[config.mk]
export PLATFORM = asap7
export DESIGN_NAME = bus_reg_slice
export DESIGN_NICKNAME = d
export VERILOG_FILES = /design/src/rtl/bus_reg_slice.sv
export SDC_FILE = /design/constraint.sdc
export NUM_CORES = 1
export LEC_CHECK = 0
export ABC_AREA = 1
export ABC_CLOCK_PERIOD_IN_PS = 1740
export BUFFER_PORTS_ARGS = -buffer_cell BUFx3_ASAP7_75t_R
export CAP_MARGIN = 0
export CORE_MARGIN = 1
export CORE_UTILIZATION = 35
export CORNER = BC
export CTS_BUF_LIST = BUFx16f_ASAP7_75t_R
export DETAILED_ROUTE_END_ITERATION = 7
export GPL_ROUTABILITY_DRIVEN = 1
export PLACE_DENSITY = 0.54
export SLEW_MARGIN = 20
export SYNTH_ARGS = -nofsm -noshare
export SYNTH_HDL_FRONTEND = slang
export SYNTH_HIERARCHICAL = 1
export SYNTH_MINIMUM_KEEP_SIZE = 0
export SYNTH_SLANG_ARGS = --single-unit
[constraint.sdc]
# times in ps, capacitances in fF
create_clock -name Clk -period 1740 [get_ports Clk]
set_clock_uncertainty 5 [all_clocks]
set_input_delay 261 -clock Clk [delete_from_list [all_inputs] [get_ports Clk]]
set_output_delay 261 -clock Clk [all_outputs]
set_load 10 [all_outputs]
[src/rtl/bus_reg_slice.sv]
// Bus_if register slice: one 2-entry skid buffer on the request path and one
// on the response path, plus an outstanding-request limiter so the response
// path can never be asked to hold more than the downstream slave owes.

// Simulation-only protocol checks for the slice.
module bus_reg_slice_chk (
  input logic       clk_i,
  input logic       rst_i,
  input logic [2:0] cmd_i,
  input logic       rsp_hs_i,
  input logic       cnt_zero_i
);

  a_cmd_legal: assert property (@(posedge clk_i) disable iff (rst_i)
    (cmd_i == 3'b000) || (cmd_i == 3'b001) || (cmd_i == 3'b010))
    else $error("bus_reg_slice: illegal s_MCmd %0b ignored", cmd_i);

  a_rsp_owed: assert property (@(posedge clk_i) disable iff (rst_i)
    !(rsp_hs_i && cnt_zero_i))
    else $error("bus_reg_slice: response received with nothing outstanding");

endmodule

module bus_reg_slice #(
  parameter int unsigned ADDR_WIDTH      = 32,
  parameter int unsigned DATA_WIDTH      = 32,
  parameter int unsigned MAX_OUTSTANDING = 4,
  parameter int unsigned WRITERESP       = 1
) (
  input  logic                    Clk,
  input  logic                    Reset,
  input  logic [2:0]              s_MCmd,
  input  logic [ADDR_WIDTH-1:0]   s_MAddr,
  input  logic [DATA_WIDTH-1:0]   s_MData,
  input  logic [DATA_WIDTH/8-1:0] s_MByteEn,
  output logic                    s_SCmdAccept,
  output logic [1:0]              s_SResp,
  output logic [DATA_WIDTH-1:0]   s_SData,
  input  logic                    s_MRespAccept,
  output logic [2:0]              m_MCmd,
  output logic [ADDR_WIDTH-1:0]   m_MAddr,
  output logic [DATA_WIDTH-1:0]   m_MData,
  output logic [DATA_WIDTH/8-1:0] m_MByteEn,
  input  logic                    m_SCmdAccept,
  input  logic [1:0]              m_SResp,
  input  logic [DATA_WIDTH-1:0]   m_SData,
  output logic                    m_MRespAccept
);

  localparam int unsigned BE_WIDTH  = DATA_WIDTH / 8;
  localparam logic [4:0]  MAX_OUT_C = 5'(MAX_OUTSTANDING);
  localparam logic [2:0]  CMD_IDLE  = 3'b000;
  localparam logic [2:0]  CMD_WR    = 3'b001;
  localparam logic [2:0]  CMD_RD    = 3'b010;
  localparam logic [1:0]  RESP_NULL = 2'b00;

  typedef struct packed {
    logic [2:0]            cmd;
    logic [ADDR_WIDTH-1:0] addr;
    logic [DATA_WIDTH-1:0] data;
    logic [BE_WIDTH-1:0]   be;
  } req_t;

  typedef struct packed {
    logic [1:0]            resp;
    logic [DATA_WIDTH-1:0] data;
  } rsp_t;

  // A command owes a response (and occupies a response slot) if it is a
  // read, or a write when writes are acknowledged.
  function automatic logic is_counted(input logic [2:0] cmd);
    logic hit;
    hit = 1'b0;
    case (cmd)
      CMD_RD:  hit = 1'b1;
      CMD_WR:  hit = (WRITERESP != 32'd0);
      default: hit = 1'b0;
    endcase
    return hit;
  endfunction

  req_t       req_main_q, req_main_d, req_skid_q, req_skid_d, s_req_s;
  logic       req_skid_vld_q, req_skid_vld_d;
  rsp_t       rsp_main_q, rsp_main_d, rsp_skid_q, rsp_skid_d, m_rsp_s;
  logic       rsp_skid_vld_q, rsp_skid_vld_d;
  logic [3:0] cnt_q, cnt_d;
  logic       s_accept_q, s_accept_d;
  logic       m_rsp_accept_q, m_rsp_accept_d;
  logic [1:0] queued_d;
  logic [4:0] inflight_d;
  logic       stall_d;
  logic       s_cmd_legal_s, up_req_hs_s, dn_req_hs_s, cnt_inc_s;
  logic       dn_rsp_hs_s, up_rsp_hs_s, req_main_vld_s, rsp_main_vld_s;

  assign s_req_s         = '{cmd: s_MCmd, addr: s_MAddr, data: s_MData, be: s_MByteEn};
  assign m_rsp_s         = '{resp: m_SResp, data: m_SData};
  assign s_cmd_legal_s   = (s_MCmd == CMD_WR) || (s_MCmd == CMD_RD);
  assign req_main_vld_s  = (req_main_q.cmd != CMD_IDLE);
  assign rsp_main_vld_s  = (rsp_main_q.resp != RESP_NULL);
  assign up_req_hs_s     = s_cmd_legal_s && s_accept_q;
  assign dn_req_hs_s     = req_main_vld_s && m_SCmdAccept;
  assign dn_rsp_hs_s     = (m_SResp != RESP_NULL) && m_rsp_accept_q;
  assign up_rsp_hs_s     = rsp_main_vld_s && s_MRespAccept;
  assign cnt_inc_s       = dn_req_hs_s && is_counted(req_main_q.cmd);

  // Request skid buffer: main register drives m_*, skid catches one extra.
  always_comb begin
    req_main_d     = req_main_q;
    req_skid_d     = req_skid_q;
    req_skid_vld_d = req_skid_vld_q;
    if (!req_main_vld_s || dn_req_hs_s) begin
      if (req_skid_vld_q) begin
        req_main_d     = req_skid_q;
        req_skid_vld_d = up_req_hs_s;
        req_skid_d     = up_req_hs_s ? s_req_s : req_skid_q;
      end else if (up_req_hs_s) begin
        req_main_d = s_req_s;
      end else begin
        // Empty: drop the command but leave addr/data where they were.
        req_main_d.cmd = CMD_IDLE;
      end
    end else if (up_req_hs_s) begin
      req_skid_d     = s_req_s;
      req_skid_vld_d = 1'b1;
    end else begin
      req_skid_vld_d = req_skid_vld_q;
    end
  end

  // Response skid buffer, mirror image of the request path.
  always_comb begin
    rsp_main_d     = rsp_main_q;
    rsp_skid_d     = rsp_skid_q;
    rsp_skid_vld_d = rsp_skid_vld_q;
    if (!rsp_main_vld_s || up_rsp_hs_s) begin
      if (rsp_skid_vld_q) begin
        rsp_main_d     = rsp_skid_q;
        rsp_skid_vld_d = dn_rsp_hs_s;
        rsp_skid_d     = dn_rsp_hs_s ? m_rsp_s : rsp_skid_q;
      end else if (dn_rsp_hs_s) begin
        rsp_main_d = m_rsp_s;
      end else begin
        rsp_main_d.resp = RESP_NULL;
      end
    end else if (dn_rsp_hs_s) begin
      rsp_skid_d     = m_rsp_s;
      rsp_skid_vld_d = 1'b1;
    end else begin
      rsp_skid_vld_d = rsp_skid_vld_q;
    end
  end

  // Outstanding count and the registered accept signals, all from next-state
  // so the flops reflect the situation of the following cycle.
  always_comb begin
    cnt_d = cnt_q;
    case ({cnt_inc_s, dn_rsp_hs_s})
      2'b10:   cnt_d = cnt_q + 4'd1;
      2'b01:   cnt_d = (cnt_q == 4'd0) ? 4'd0 : (cnt_q - 4'd1);
      default: cnt_d = cnt_q;
    endcase
    queued_d = {1'b0, is_counted(req_main_d.cmd)}
             + {1'b0, (req_skid_vld_d && is_counted(req_skid_d.cmd))};
    inflight_d     = {1'b0, cnt_d} + {3'b000, queued_d};
    stall_d        = (inflight_d >= MAX_OUT_C);
    s_accept_d     = !req_skid_vld_d && !stall_d;
    m_rsp_accept_d = !rsp_skid_vld_d;
  end

  // Request path registers.
  always_ff @(posedge Clk or posedge Reset) begin
    if (Reset) begin
      req_main_q     <= '0;
      req_skid_q     <= '0;
      req_skid_vld_q <= 1'b0;
    end else begin
      req_main_q     <= req_main_d;
      req_skid_q     <= req_skid_d;
      req_skid_vld_q <= req_skid_vld_d;
    end
  end

  // Response path registers.
  always_ff @(posedge Clk or posedge Reset) begin
    if (Reset) begin
      rsp_main_q     <= '0;
      rsp_skid_q     <= '0;
      rsp_skid_vld_q <= 1'b0;
    end else begin
      rsp_main_q     <= rsp_main_d;
      rsp_skid_q     <= rsp_skid_d;
      rsp_skid_vld_q <= rsp_skid_vld_d;
    end
  end

  // Counter and flow-control flops; both accepts come up high out of reset.
  always_ff @(posedge Clk or posedge Reset) begin
    if (Reset) begin
      cnt_q          <= 4'd0;
      s_accept_q     <= 1'b1;
      m_rsp_accept_q <= 1'b1;
    end else begin
      cnt_q          <= cnt_d;
      s_accept_q     <= s_accept_d;
      m_rsp_accept_q <= m_rsp_accept_d;
    end
  end

  assign m_MCmd        = req_main_q.cmd;
  assign m_MAddr       = req_main_q.addr;
  assign m_MData       = req_main_q.data;
  assign m_MByteEn     = req_main_q.be;
  assign s_SResp       = rsp_main_q.resp;
  assign s_SData       = rsp_main_q.data;
  assign s_SCmdAccept  = s_accept_q;
  assign m_MRespAccept = m_rsp_accept_q;

  bus_reg_slice_chk u_chk (
    .clk_i      (Clk),
    .rst_i      (Reset),
    .cmd_i      (s_MCmd),
    .rsp_hs_i   (dn_rsp_hs_s),
    .cnt_zero_i (cnt_q == 4'd0)
  );

endmodule

==> impl_results.md, run 1 <==
- Final Cell Area: 191 sq um
- Fin Hold WS: 32.5 ps
- Least-Margin Pin Slew: 262 ps
- Gr ovfl total: 0
- Vias in the first global route: 9588
- Largest net degree at the start of global routing: 121
- Slew HR: 18.3%
- Chip width: 23.3 um
- Resized Gates After CTS: 0
- Hold crit path type: reg -> reg
- Final hold viol count: 0
- Die area: 543 sq um
- Row cnt: 78
- Die boundary height: 23.3 um
- Cell-by-cell listing of the critical path: BUFx3 > INVx1 > OAI21x1 > INVx1 > OAI21x1 > AO21x1 > INVx3 > BUFx6f > AO21x2
- Commonest non-fill, non-tap cell in the layout: NOR2x1
- Dpl ws: 1211 ps
- P_leak: 0.0833 uW
- Clock sink count: 218
- M4 Wirelength: 301 um
- WS Path Type: in -> reg
- Clock Latency Late Sink: 55 ps
- FF+latch count, synth: 218
- Seq/Total Area, Yosys: 52.1%
- Mapped Area: 159 sq um
- Ys Warns: 32
- Syn Area/Cell: 0.143 sq um
- Top-area cell type share of the netlist area: 52.1%
- Post-CTS Repair Setup Buffers: 0
- H-tree depth: 1
- Post-synthesis xor/xnor area fraction: 0.505%
- DRT Pass-1 Iters: 3
- Vias: 10614
- Fin Setup TNS: 0 ps
- Share of post-route cells with drive strength above 1: 21.6%
- CP arrival: 541 ps
- WP buf/inv: 5
- M3 wire length: 1510 um
- Worst Setup End Kind: register
- Placeable Area: 447 sq um
- Hpwl dp: 2250 um
- Routability cong.: 0.529
- Remaining DRCs: 0
- Detailed-routing wirelength on M2: 1390 um
- Maximum vdd drop: 2.35 mV
- Fill count: 2286
- Critical path's top delay family: buffers and inverters
- Final worst slack: 1232 ps
- Cts bufs inserted: 14
- Drt initial violations: 197
- Count of different cell masters after synthesis: 26
- Root buffer cell: BUFx16f
- Pins Over Slew Limit: 0
- DRT Wirelength: 3300 um
- Adder-Cell Fraction of Synth Area: 0%
- Status: completed
- Placed inst area: 185 sq um
- Worst setup SP type: primary input
- First-pass GRT wire length: 5150 um
- RSZ-0062 raised after global routing: false
- Total track usage: 7.26%
- Antenna Diode Count: 0
- Final #Nets: 1604
- Largest family of logic cells by synthesized area: compound AO/OA/AOI/OAI gates
- Initial core utilization: 35.5%
- CP max stage delay: 39 ps
- Ports: 216
- Max-cap violations: 0
- Port Buffers: 215
- Fmax: 1.97 GHz
- Synthesis-to-finish area growth: 20.2%
- Via density: 6.40
- Period utilisation layout: 29.2%
- Remaining antenna violation count after routing: 0
- CTS Hold Bufs: 0
- Sequential cell area in the final layout: 82.6 sq um
- Critical Path Fanout Max: 102
- Final Critical Period: 508 ps
- Most frequent cells in the layout: 321 x NOR2x1, 247 x AO21x1, 218 x DFFASRHQNx1, 218 x TIEHIx1, 218 x BUFx3
- # setup viols final: 0
- Critical Path RT: 1773 ps
- Leading area contributor after synthesis: DFFASRHQNx1
- Multi-input logic area: 62.9 sq um
- Slowest CP cell: BUFx6f
- Mean routed wirelength per cell: 1.99 um
- Clock buffer depth: 3
- Compound-Gate Fraction of Synth Area: 19.7%
- Simple-gate share of the synthesized area: 19.4%
- Power Density: 6140 nW/um^2
- Total power: 1170 uW
- CTS clock-pin slew for the worst setup and hold paths: 12 ps
- Synth area leaders: DFFASRHQNx1 52%, NOR2x1 18%, AO21x1 14%
- Syn Inst Count: 1110
- TritonCTS clock tree: built
[stage by stage]
stage	util [%]	std cells
after global placement	41.4	1634
after floorplan	-	1327
after detailed placement	41.4	1634
final	42.7	1659
after global routing	42.7	1659
after CTS	42.6	1658
[logic make-up after synthesis]
logic type,Yosys count
and+or+nand+nor,348
AOI/OAI and AO/OA,338
DFF,218
buffers and inverters,200
xor gates and xnor gates,5
other,1
[registers in the layout (all words and copies together), names as in the netlist]
register        flops
m_MByteEn           4
req_skid_vld_q      1
m_MCmd              3
s_SCmdAccept        1
s_SResp             2
rsp_skid_q         34
m_MAddr            32
req_skid_q         71
rsp_skid_vld_q      1
m_MRespAccept       1
cnt_q               4
s_SData            32
m_MData            32
[synthesized netlist by cell type (all sizes together)]
| cell type | instances |
|---|---|
| NOR3 | 2 |
| AO32 | 2 |
| AND3 | 3 |
| NAND3 | 2 |
| DFFASRHQN | 218 |
| INV | 129 |
| OR2 | 3 |
| TIEHI | 1 |
| XOR2 | 2 |
| OAI21 | 15 |
| XNOR2 | 3 |
| AO21 | 307 |
| OA21 | 4 |
| BUF | 71 |
| AND2 | 3 |
| AOI21 | 9 |
| OAI22 | 1 |
| NOR2 | 321 |
| NAND2 | 14 |
[routing by layer]
| metal | track usage (%) | share of wire (%) | vias to the layer above |
|---|---|---|---|
| M1 | - | - | 4037 |
| M2 | 17.6 | 42 | 6007 |
| M3 | 13.9 | 46 | 463 |
| M4 | 2.71 | 9.1 | 107 |
| M5 | 1.49 | 3.0 | 0 |
| M6 | 0 | 0 | 0 |
| M7 | 0 | 0 | - |
[layout make-up]
type,instances,area share [%]
Inverter,129,3.00
Timing Repair Buffer,223,10.5
Multi-Input combinational cell,691,33.0
Tie cell,218,5.00
Clock buffer,15,2.52
Sequential cell,218,43.3
Tap cell,156,2.39
Clock inverter,9,0.298
[final timing paths]
| check | slack (ps) | endpoint | depth (start not counted) | start |
|---|---|---|---|---|
| max reg2reg | 1367 | m_MAddr[17]$_DFFE_PP0P_ | 5 | req_skid_vld_q$_DFF_PP0_ |
| max | 1232 | req_skid_q[25]$_DFFE_PP0P_ | 9 | s_MCmd[1] |
| min | 32 | req_skid_q[68]$_DFF_PP0_ | 1 | req_skid_q[68]$_DFF_PP0_ |
| min reg2reg | 32 | req_skid_q[68]$_DFF_PP0_ | 1 | req_skid_q[68]$_DFF_PP0_ |
| min in group asynchronous | 210 | s_SResp[1]$_DFFE_PP0P_ | 2 | Reset |
| max in group asynchronous | 1292 | rsp_skid_q[20]$_DFFE_PP0P_ | 4 | Reset |
[power breakdown]
| group | internal, uW | leakage (uW) | switching, uW |
|---|---|---|---|
| registers | 323 | 0.0250 | 82.0 |
| logic | 250 | 0.0531 | 364 |
| clock network | 80.6 | 0.00523 | 70.7 |
| total | 654 | 0.0833 | 517 |
Power figures use the tool's default switching activity.
==> run 2: changes to the inputs <==
--- a/config.mk
+++ b/config.mk
@@ -6,7 +6,7 @@
 export NUM_CORES = 1
 export LEC_CHECK = 0
 export ABC_AREA = 1
-export ABC_CLOCK_PERIOD_IN_PS = 1740
+export ABC_CLOCK_PERIOD_IN_PS = 460
 export BUFFER_PORTS_ARGS = -buffer_cell BUFx3_ASAP7_75t_R
 export CAP_MARGIN = 0
 export CORE_MARGIN = 1
@@ -15,7 +15,7 @@
 export CTS_BUF_LIST = BUFx16f_ASAP7_75t_R
 export DETAILED_ROUTE_END_ITERATION = 7
 export GPL_ROUTABILITY_DRIVEN = 1
-export PLACE_DENSITY = 0.54
+export PLACE_DENSITY = 0.56
 export SLEW_MARGIN = 20
 export SYNTH_ARGS = -nofsm -noshare
 export SYNTH_HDL_FRONTEND = slang
==> constraint.sdc (replaced) <==
# times in ps, capacitances in fF
create_clock -name Clk -period 460 [get_ports Clk]
set_clock_uncertainty 5 [all_clocks]
set_input_delay 69 -clock Clk [delete_from_list [all_inputs] [get_ports Clk]]
set_output_delay 69 -clock Clk [all_outputs]
set_load 10 [all_outputs]
==> run 2 against run 1 <==
  * First-iteration DRC count increased by 44%
  * Die area stayed put
  * Largest power group unchanged
  * Clock power rose to 3.4 times the previous value
  * Sequential power rose to 3.8 times the previous value
  * Largest cell class unchanged
  * Routed wire length shrank 3.7%
==> impl_results.md, run 2 (synthesis results as in run 1) <==
- Slew HR: 28.8%
- Hpwl dp: 2220 um
- Final Critical Period: 281 ps
- Fill count: 2297
- Vias: 10433
- Pint: 2430 uW
- Final #Nets: 1613
- Critical Path RT: 493 ps
- Synthesis-to-finish area growth: 20.5%
- Critical Path Fanout Max: 48
- H-tree depth: 1
- Remaining DRCs: 0
- Routability cong.: 0.529
- Most frequent cells in the layout: 321 x NOR2x1, 247 x AO21x1, 223 x BUFx3, 218 x DFFASRHQNx1, 218 x TIEHIx1
- Status: completed
- Largest register FFs: 71
- Mean routed wirelength per cell: 1.91 um
- Clock sink count: 218
- First-pass GRT wire length: 4960 um
- Via density: 6.27
- Net switching fraction of the power: 44.3%
- Hold crit path type: in -> reg
- Post-CTS Repair Setup Buffers: 0
- Detailed-routing wirelength on M2: 1340 um
- Combinational fraction of design power: 53.4%
- DRT Pass-1 Iters: 3
- CP max stage delay: 59 ps
- Fmax: 3.56 GHz
- CTS clock-pin slew for the worst setup and hold paths: 17 ps
- Share of post-route cells with drive strength above 1: 21.8%
- Antenna Diode Count: 0
- Pins Over Slew Limit: 0
- Regs by FF count: req_skid_q (71), rsp_skid_q (34)
- Cts bufs inserted: 13
- Maximum vdd drop: 9.18 mV
- M3 wire length: 1420 um
- Least-Margin Pin Slew: 228 ps
- Root buffer cell: BUFx16f
- Fin Setup TNS: 0 ps
- Clock Latency Late Sink: 54 ps
- Sequential Power Share: 34.8%
- Resized Gates After CTS: 0
- Final hold viol count: 0
- Largest net degree at the start of global routing: 105
- Period utilisation layout: 61.0%
- Cell-by-cell listing of the critical path: AND2x4 > AOI21x1 > INVx2 > AO21x1 > INVx3 > BUFx6f > AO21x2
- Commonest non-fill, non-tap cell in the layout: NOR2x1
- Placeable Area: 447 sq um
- Drt initial violations: 283
- P_leak: 0.0836 uW
- DRT Wirelength: 3180 um
- Initial core utilization: 35.5%
- Worst R2R Path Depth: 7
- Reported net switching power: 1940 uW
- Clock buffer depth: 3
- Dpl ws: 165 ps
- Total power: 4370 uW
- Die boundary height: 23.3 um
- Row cnt: 78
- Remaining antenna violation count after routing: 0
- Total track usage: 6.98%
- Final worst slack: 179 ps
- CTS Hold Bufs: 0
- Vias in the first global route: 9562
- Worst setup SP type: register
- Gr ovfl total: 0
- Largest Register: req_skid_q
- Die area: 543 sq um
- Hold Path Depth: 2
- # setup viols final: 0
- Slowest CP cell: DFFASRHQNx1
- Clk network pwr share: 11.8%
- M4 Wirelength: 295 um
- WS Path Type: reg -> reg
- Chip width: 23.3 um
- Worst Setup End Kind: register
- TritonCTS clock tree: built
- CP arrival: 314 ps
- Ports: 216
- RSZ-0062 raised after global routing: false
- Max-cap violations: 0
- Power Density: 22900 nW/um^2
- Port Buffers: 215
## run 2: cell types whose count changed in the layout (fill, tap and decap cells not counted), moves of 2 or more
cell	previous run	this run
BUFx6f	4	8
BUFx3	218	223
INVx3	6	2
INVx4	0	2
INVx2	5	3
## run 2: through the flow
step / cells / utilization, % / instance area, sq um / hold slack, ps
final: 1664 / 42.8 / 191 / 19.2
after global routing: 1664 / 42.8 / 191 / 17.0
after CTS: 1662 / 42.6 / 191 / 16.5
after detailed placement: 1643 / 41.6 / 186 / 32.6
after global placement: 1643 / 41.6 / 186 / 32.7
after floorplan: 1327 / - / 168 / 30.9
## run 2: routing by layer
metal  part of all wire (%)  track usage, %  vias to the layer above
M2                       42            16.9                     5808
M5                      4.0            1.97                        0
M6                        0               0                        0
M4                      9.3            2.40                      107
M7                        0               0                        -
M1                        -               -                     4051
M3                       45            13.2                      467
## run 2: critical path, delay by kind of cell, from the launching register on
| kind | cells | cell delay (ps) |
|---|---|---|
| compound gates | 3 | 68 |
| buf+inv | 3 | 82 |
| flops | 1 | 59 |
| simple gates | 1 | 23 |
## run 2: area by class of cell
| class | instances | area (sq um) | share of cell area (%) |
|---|---|---|---|
| tie cells | 218 | 9.54 | 4.99 |
| flip-flops and latches | 218 | 82.6 | 43.2 |
| clock inverters | 6 | 0.365 | 0.191 |
| inverters | 129 | 5.73 | 3.00 |
| multi-input cells | 691 | 62.9 | 32.9 |
| repair buffers | 233 | 21.3 | 11.1 |
| well taps | 156 | 4.55 | 2.38 |
| clock buffers | 13 | 4.17 | 2.18 |
## run 2: worst paths after layout
| kind | start | end | slack, ps |
|---|---|---|---|
| max reg2reg | m_MCmd[0]$_DFF_PP0_ | req_skid_q[65]$_DFFE_PP0P_ | 179 |
| min reg2reg | req_skid_q[68]$_DFF_PP0_ | req_skid_q[68]$_DFF_PP0_ | 32 |
| max | m_MCmd[0]$_DFF_PP0_ | req_skid_q[65]$_DFFE_PP0P_ | 179 |
| max in group asynchronous | Reset | m_MAddr[26]$_DFFE_PP0P_ | 284 |
| min in group asynchronous | Reset | s_SData[3]$_DFFE_PP0P_ | 39 |
| min | m_SData[4] | rsp_skid_q[4]$_DFFE_PP0P_ | 19 |
## run 2: power groups by stage
stage | logic [uW] | clock network [uW] | registers [uW]
after floorplan | 1990 | 0 | 1500
after global placement | 2320 | 0 | 1540
after detailed placement | 2330 | 0 | 1540
after CTS | 2330 | 527 | 1530
after global routing | 2430 | 545 | 1550
final | 2330 | 516 | 1520
==> run 3: changes to the inputs <==
--- a/config.mk
+++ b/config.mk
@@ -5,8 +5,8 @@
 export SDC_FILE = /design/constraint.sdc
 export NUM_CORES = 1
 export LEC_CHECK = 0
-export ABC_AREA = 1
-export ABC_CLOCK_PERIOD_IN_PS = 460
+export ABC_AREA = 0
+export ABC_CLOCK_PERIOD_IN_PS = 250
 export BUFFER_PORTS_ARGS = -buffer_cell BUFx3_ASAP7_75t_R
 export CAP_MARGIN = 0
 export CORE_MARGIN = 1
==> constraint.sdc (replaced) <==
# times in ps, capacitances in fF
create_clock -name Clk -period 250 [get_ports Clk]
set_clock_uncertainty 5 [all_clocks]
set_input_delay 37.5 -clock Clk [delete_from_list [all_inputs] [get_ports Clk]]
set_output_delay 37.5 -clock Clk [all_outputs]
set_load 10 [all_outputs]
==> run 3 against run 2 <==
  * The flow now finishes with violations (negative setup slack)
  * Combinational power grew 60%
  * Sequential power grew 88%
  * Area after synthesis shrank 1.2%
  * Routed wire length grew 5.8%
  * Fmax grew 6.3%
  * Cell area grew 5.2%
  * Sequential share of layout area shrank 2.2 points
  * Synthesized cell count shrank 6.9%
  * Non-clock buffer count grew 129
  * Sequential cell count is the same
  * Critical endpoint is now m_MAddr[30]$_DFFE_PP0P_
  * Highest routed layer unchanged
==> impl_results.md, run 3 <==
- Commonest non-fill, non-tap cell in the layout: BUFx3
- Post-CTS Repair Setup Buffers: 0
- Clock Latency Late Sink: 54 ps
- Gr ovfl total: 0
- Period utilisation layout: 106%
- Die boundary height: 23.2 um
- Synth async-reset ratio: 100%
- Routability cong.: 0.531
- First-pass GRT wire length: 5340 um
- Final #Nets: 1665
- Count leader, synth: DFFASRHQNx1
- M3 wire length: 1580 um
- Chip width: 23.2 um
- Cell-by-cell listing of the critical path: BUFx24 > BUFx16f > OA211x2 > AOI21x1
- Reg2reg setup slack: -14 ps
- Ports: 216
- DRT Pass-1 Iters: 4
- CP arrival: 298 ps
- Failing checks: negative setup slack
- Root buffer cell: BUFx16f
- Net switching fraction of the power: 42.0%
- Mapped Area: 157 sq um
- Remaining DRCs: 0
- Multi-input logic area: 61.1 sq um
- Worst R2R Path Depth: 4
- Most frequent cells in the layout: 224 x BUFx3, 218 x DFFASRHQNx1, 218 x TIEHIx1, 135 x NAND2x1, 126 x INVx1
- Combinational fraction of design power: 48.7%
- Slowest CP cell: DFFASRHQNx1
- Simple-gate share of the synthesized area: 14.9%
- Least-Margin Pin Slew: 156 ps
- Port Buffers: 215
- Resized Gates After CTS: 0
- Leading area contributor after synthesis: DFFASRHQNx1
- Fill count: 2267
- WS Path Type: reg -> reg
- Sequential cell area in the final layout: 82.6 sq um
- Initial core utilization: 35.2%
- Slew HR: 51.3%
- Largest net degree at the start of global routing: 137
- Synthesis-to-finish area growth: 28.4%
- Hpwl dp: 2320 um
- Detailed-routing wirelength on M2: 1380 um
- Clock sink count: 218
- Critical Path RT: 284 ps
- Top-area cell type share of the netlist area: 52.7%
- Max-cap violations: 0
- Syn Inst Count: 1033
- RSZ-0062 raised after global routing: false
- Remaining antenna violation count after routing: 0
- Vias: 11014
- Pint: 4440 uW
- Largest register FFs: 71
- Cts bufs inserted: 14
- CTS clock-pin slew for the worst setup and hold paths: 15 ps
- M4 Wirelength: 282 um
- P_leak: 0.105 uW
- Antenna Diode Count: 0
- Regs by FF count: req_skid_q (71), rsp_skid_q (34)
- DRT Wirelength: 3360 um
- Fmax: 3.79 GHz
- FF+latch count, synth: 218
- TritonCTS clock tree: built
- Vias in the first global route: 10355
- Maximum vdd drop: 14.6 mV
- Largest Register: req_skid_q
- Drt initial violations: 264
- Sequential Power Share: 37.3%
- Clock buffer depth: 3
- CP max stage delay: 58 ps
- Worst Setup End Kind: register
- Reg2Reg Capture Point: m_MAddr[30]$_DFFE_PP0P_
- Compound-Gate Fraction of Synth Area: 23.6%
- Status: finished, violations left
- Reported net switching power: 3220 uW
- Row cnt: 78
- Finished Core Util: 45.3%
- # setup viols final: 18
- Share of post-route cells with drive strength above 1: 39.3%
- Ys Warns: 32
- Hold Path Sink: rsp_skid_q[7]$_DFFE_PP0P_
- Top FF cell, synth: DFFASRHQNx1
- Count of different cell masters after synthesis: 35
- Final worst slack: -14.0 ps
- Power Density: 38000 nW/um^2
- Seq/Total Area, Yosys: 52.7%
- Final Critical Period: 264 ps
- H-tree depth: 1
- Worst setup SP type: register
- Mean routed wirelength per cell: 1.96 um
- Final hold viol count: 0
- Total track usage: 7.53%
- Via density: 6.40
- Dpl ws: 22.8 ps
- Die area: 536 sq um
- Placeable Area: 445 sq um
- Syn Area/Cell: 0.152 sq um
- Reg-to-Reg Start: req_skid_vld_q$_DFF_PP0_
- Adder-Cell Fraction of Synth Area: 0.167%
- Critical Path Fanout Max: 99
- Synth area leaders: DFFASRHQNx1 53%, NAND2x1 7.5%, NOR2x1 5.9%
- Leading post-synthesis cells by instance count: 218 x DFFASRHQNx1, 135 x NAND2x1, 127 x INVx1, 106 x NOR2x1, 73 x AOI21x1
- Clk network pwr share: 14.0%
- Hold_sp: m_SData[7]
- Hold Path Depth: 3
- Post-synthesis xor/xnor area fraction: 0.326%
- Hold crit path type: in -> reg
- Pins Over Slew Limit: 0
- Largest family of logic cells by synthesized area: compound AO/OA/AOI/OAI gates
==> run 3: cell types whose count changed after synthesis, moves of 10 or more <==
cell | previous run | this run
AO21x1 | 247 | 55
AOI21x1 | 9 | 73
BUFx2 | 38 | 48
NAND2x1 | 14 | 135
NOR2x1 | 321 | 106
OA211x2 | 0 | 72
OA21x2 | 4 | 70
OAI21x1 | 15 | 3
==> run 3: what timing repair did <==
action	CTS	global route
hold buffers	117	1
endpoints found under the hold margin	139	1
setup endpoints to repair	0	0
==> run 3: cells by family after synthesis <==
group | after synthesis
other | 1
adders and majority gates | 2
xor gates and xnor gates | 3
AOI/OAI and AO/OA | 343
and+or+nand+nor | 264
buffers and inverters | 202
DFF | 218
==> run 3: how the worst max path moves through the flow <==
| stage | startpoint | end | slack, ps | cells past startpoint |
|---|---|---|---|---|
| floorplan | Reset | m_MRespAccept$_DFF_PP1_ | 15 | 1 |
| global route | m_MCmd[0]$_DFF_PP0_ | req_skid_q[4]$_DFFE_PP0P_ | 6 | 7 |
| global placement | m_MCmd[0]$_DFF_PP0_ | req_skid_q[62]$_DFFE_PP0P_ | 26 | 7 |
| finish | req_skid_vld_q$_DFF_PP0_ | m_MAddr[30]$_DFFE_PP0P_ | -14 | 4 |
| CTS | m_MCmd[0]$_DFF_PP0_ | req_skid_q[14]$_DFFE_PP0P_ | 19 | 7 |
| detailed placement | m_MCmd[0]$_DFF_PP0_ | req_skid_q[19]$_DFFE_PP0P_ | 23 | 7 |
==> run 3: per-layer routing <==
layer	share of wire (%)	GRT usage [%]
M7	0	0
M6	0	0
M5	3.5	1.90
M4	8.4	1.99
M3	47	14.7
M2	41	18.3
==> run 3: stage by stage <==
| stage | std cells | TNS, ps | power (uW) | cell area (sq um) | hold WS, ps |
|---|---|---|---|---|---|
| after global routing | 1720 | 0 | 7900 | 201 | 0.114 |
| final | 1720 | -139 | 7660 | 201 | 2.65 |
| after floorplan | 1250 | 0 | 5800 | 166 | 31.2 |
| after detailed placement | 1577 | 0 | 6580 | 187 | 33.6 |
| after global placement | 1577 | 0 | 6560 | 187 | 33.6 |
| after CTS | 1718 | 0 | 7700 | 201 | 0.105 |
==> run 3: worst max-delay path: cells and delay by family (launching register included) <==
kind / cells / cell delay [ps]
buf+inv: 2 / 62
flops: 1 / 58
compound gates: 2 / 61
==> run 3: layout make-up <==
cell class,instances,share of cell area [%]
repair buffers,362,15.8
well taps,156,2.26
tie cells,218,4.74
clock buffers,15,2.39
inverters,130,2.88
multi-input cells,612,30.4
flip-flops and latches,218,41.1
clock inverters,9,0.449
==> run 3: power by group through the flow <==
stage / combinational (uW) / sequential, uW / clock (uW)
floorplan: 3000 / 2810 / 0
global placement: 3680 / 2890 / 0
detailed placement: 3700 / 2880 / 0
CTS: 3750 / 2860 / 1090
global route: 3870 / 2900 / 1130
finish: 3730 / 2850 / 1080
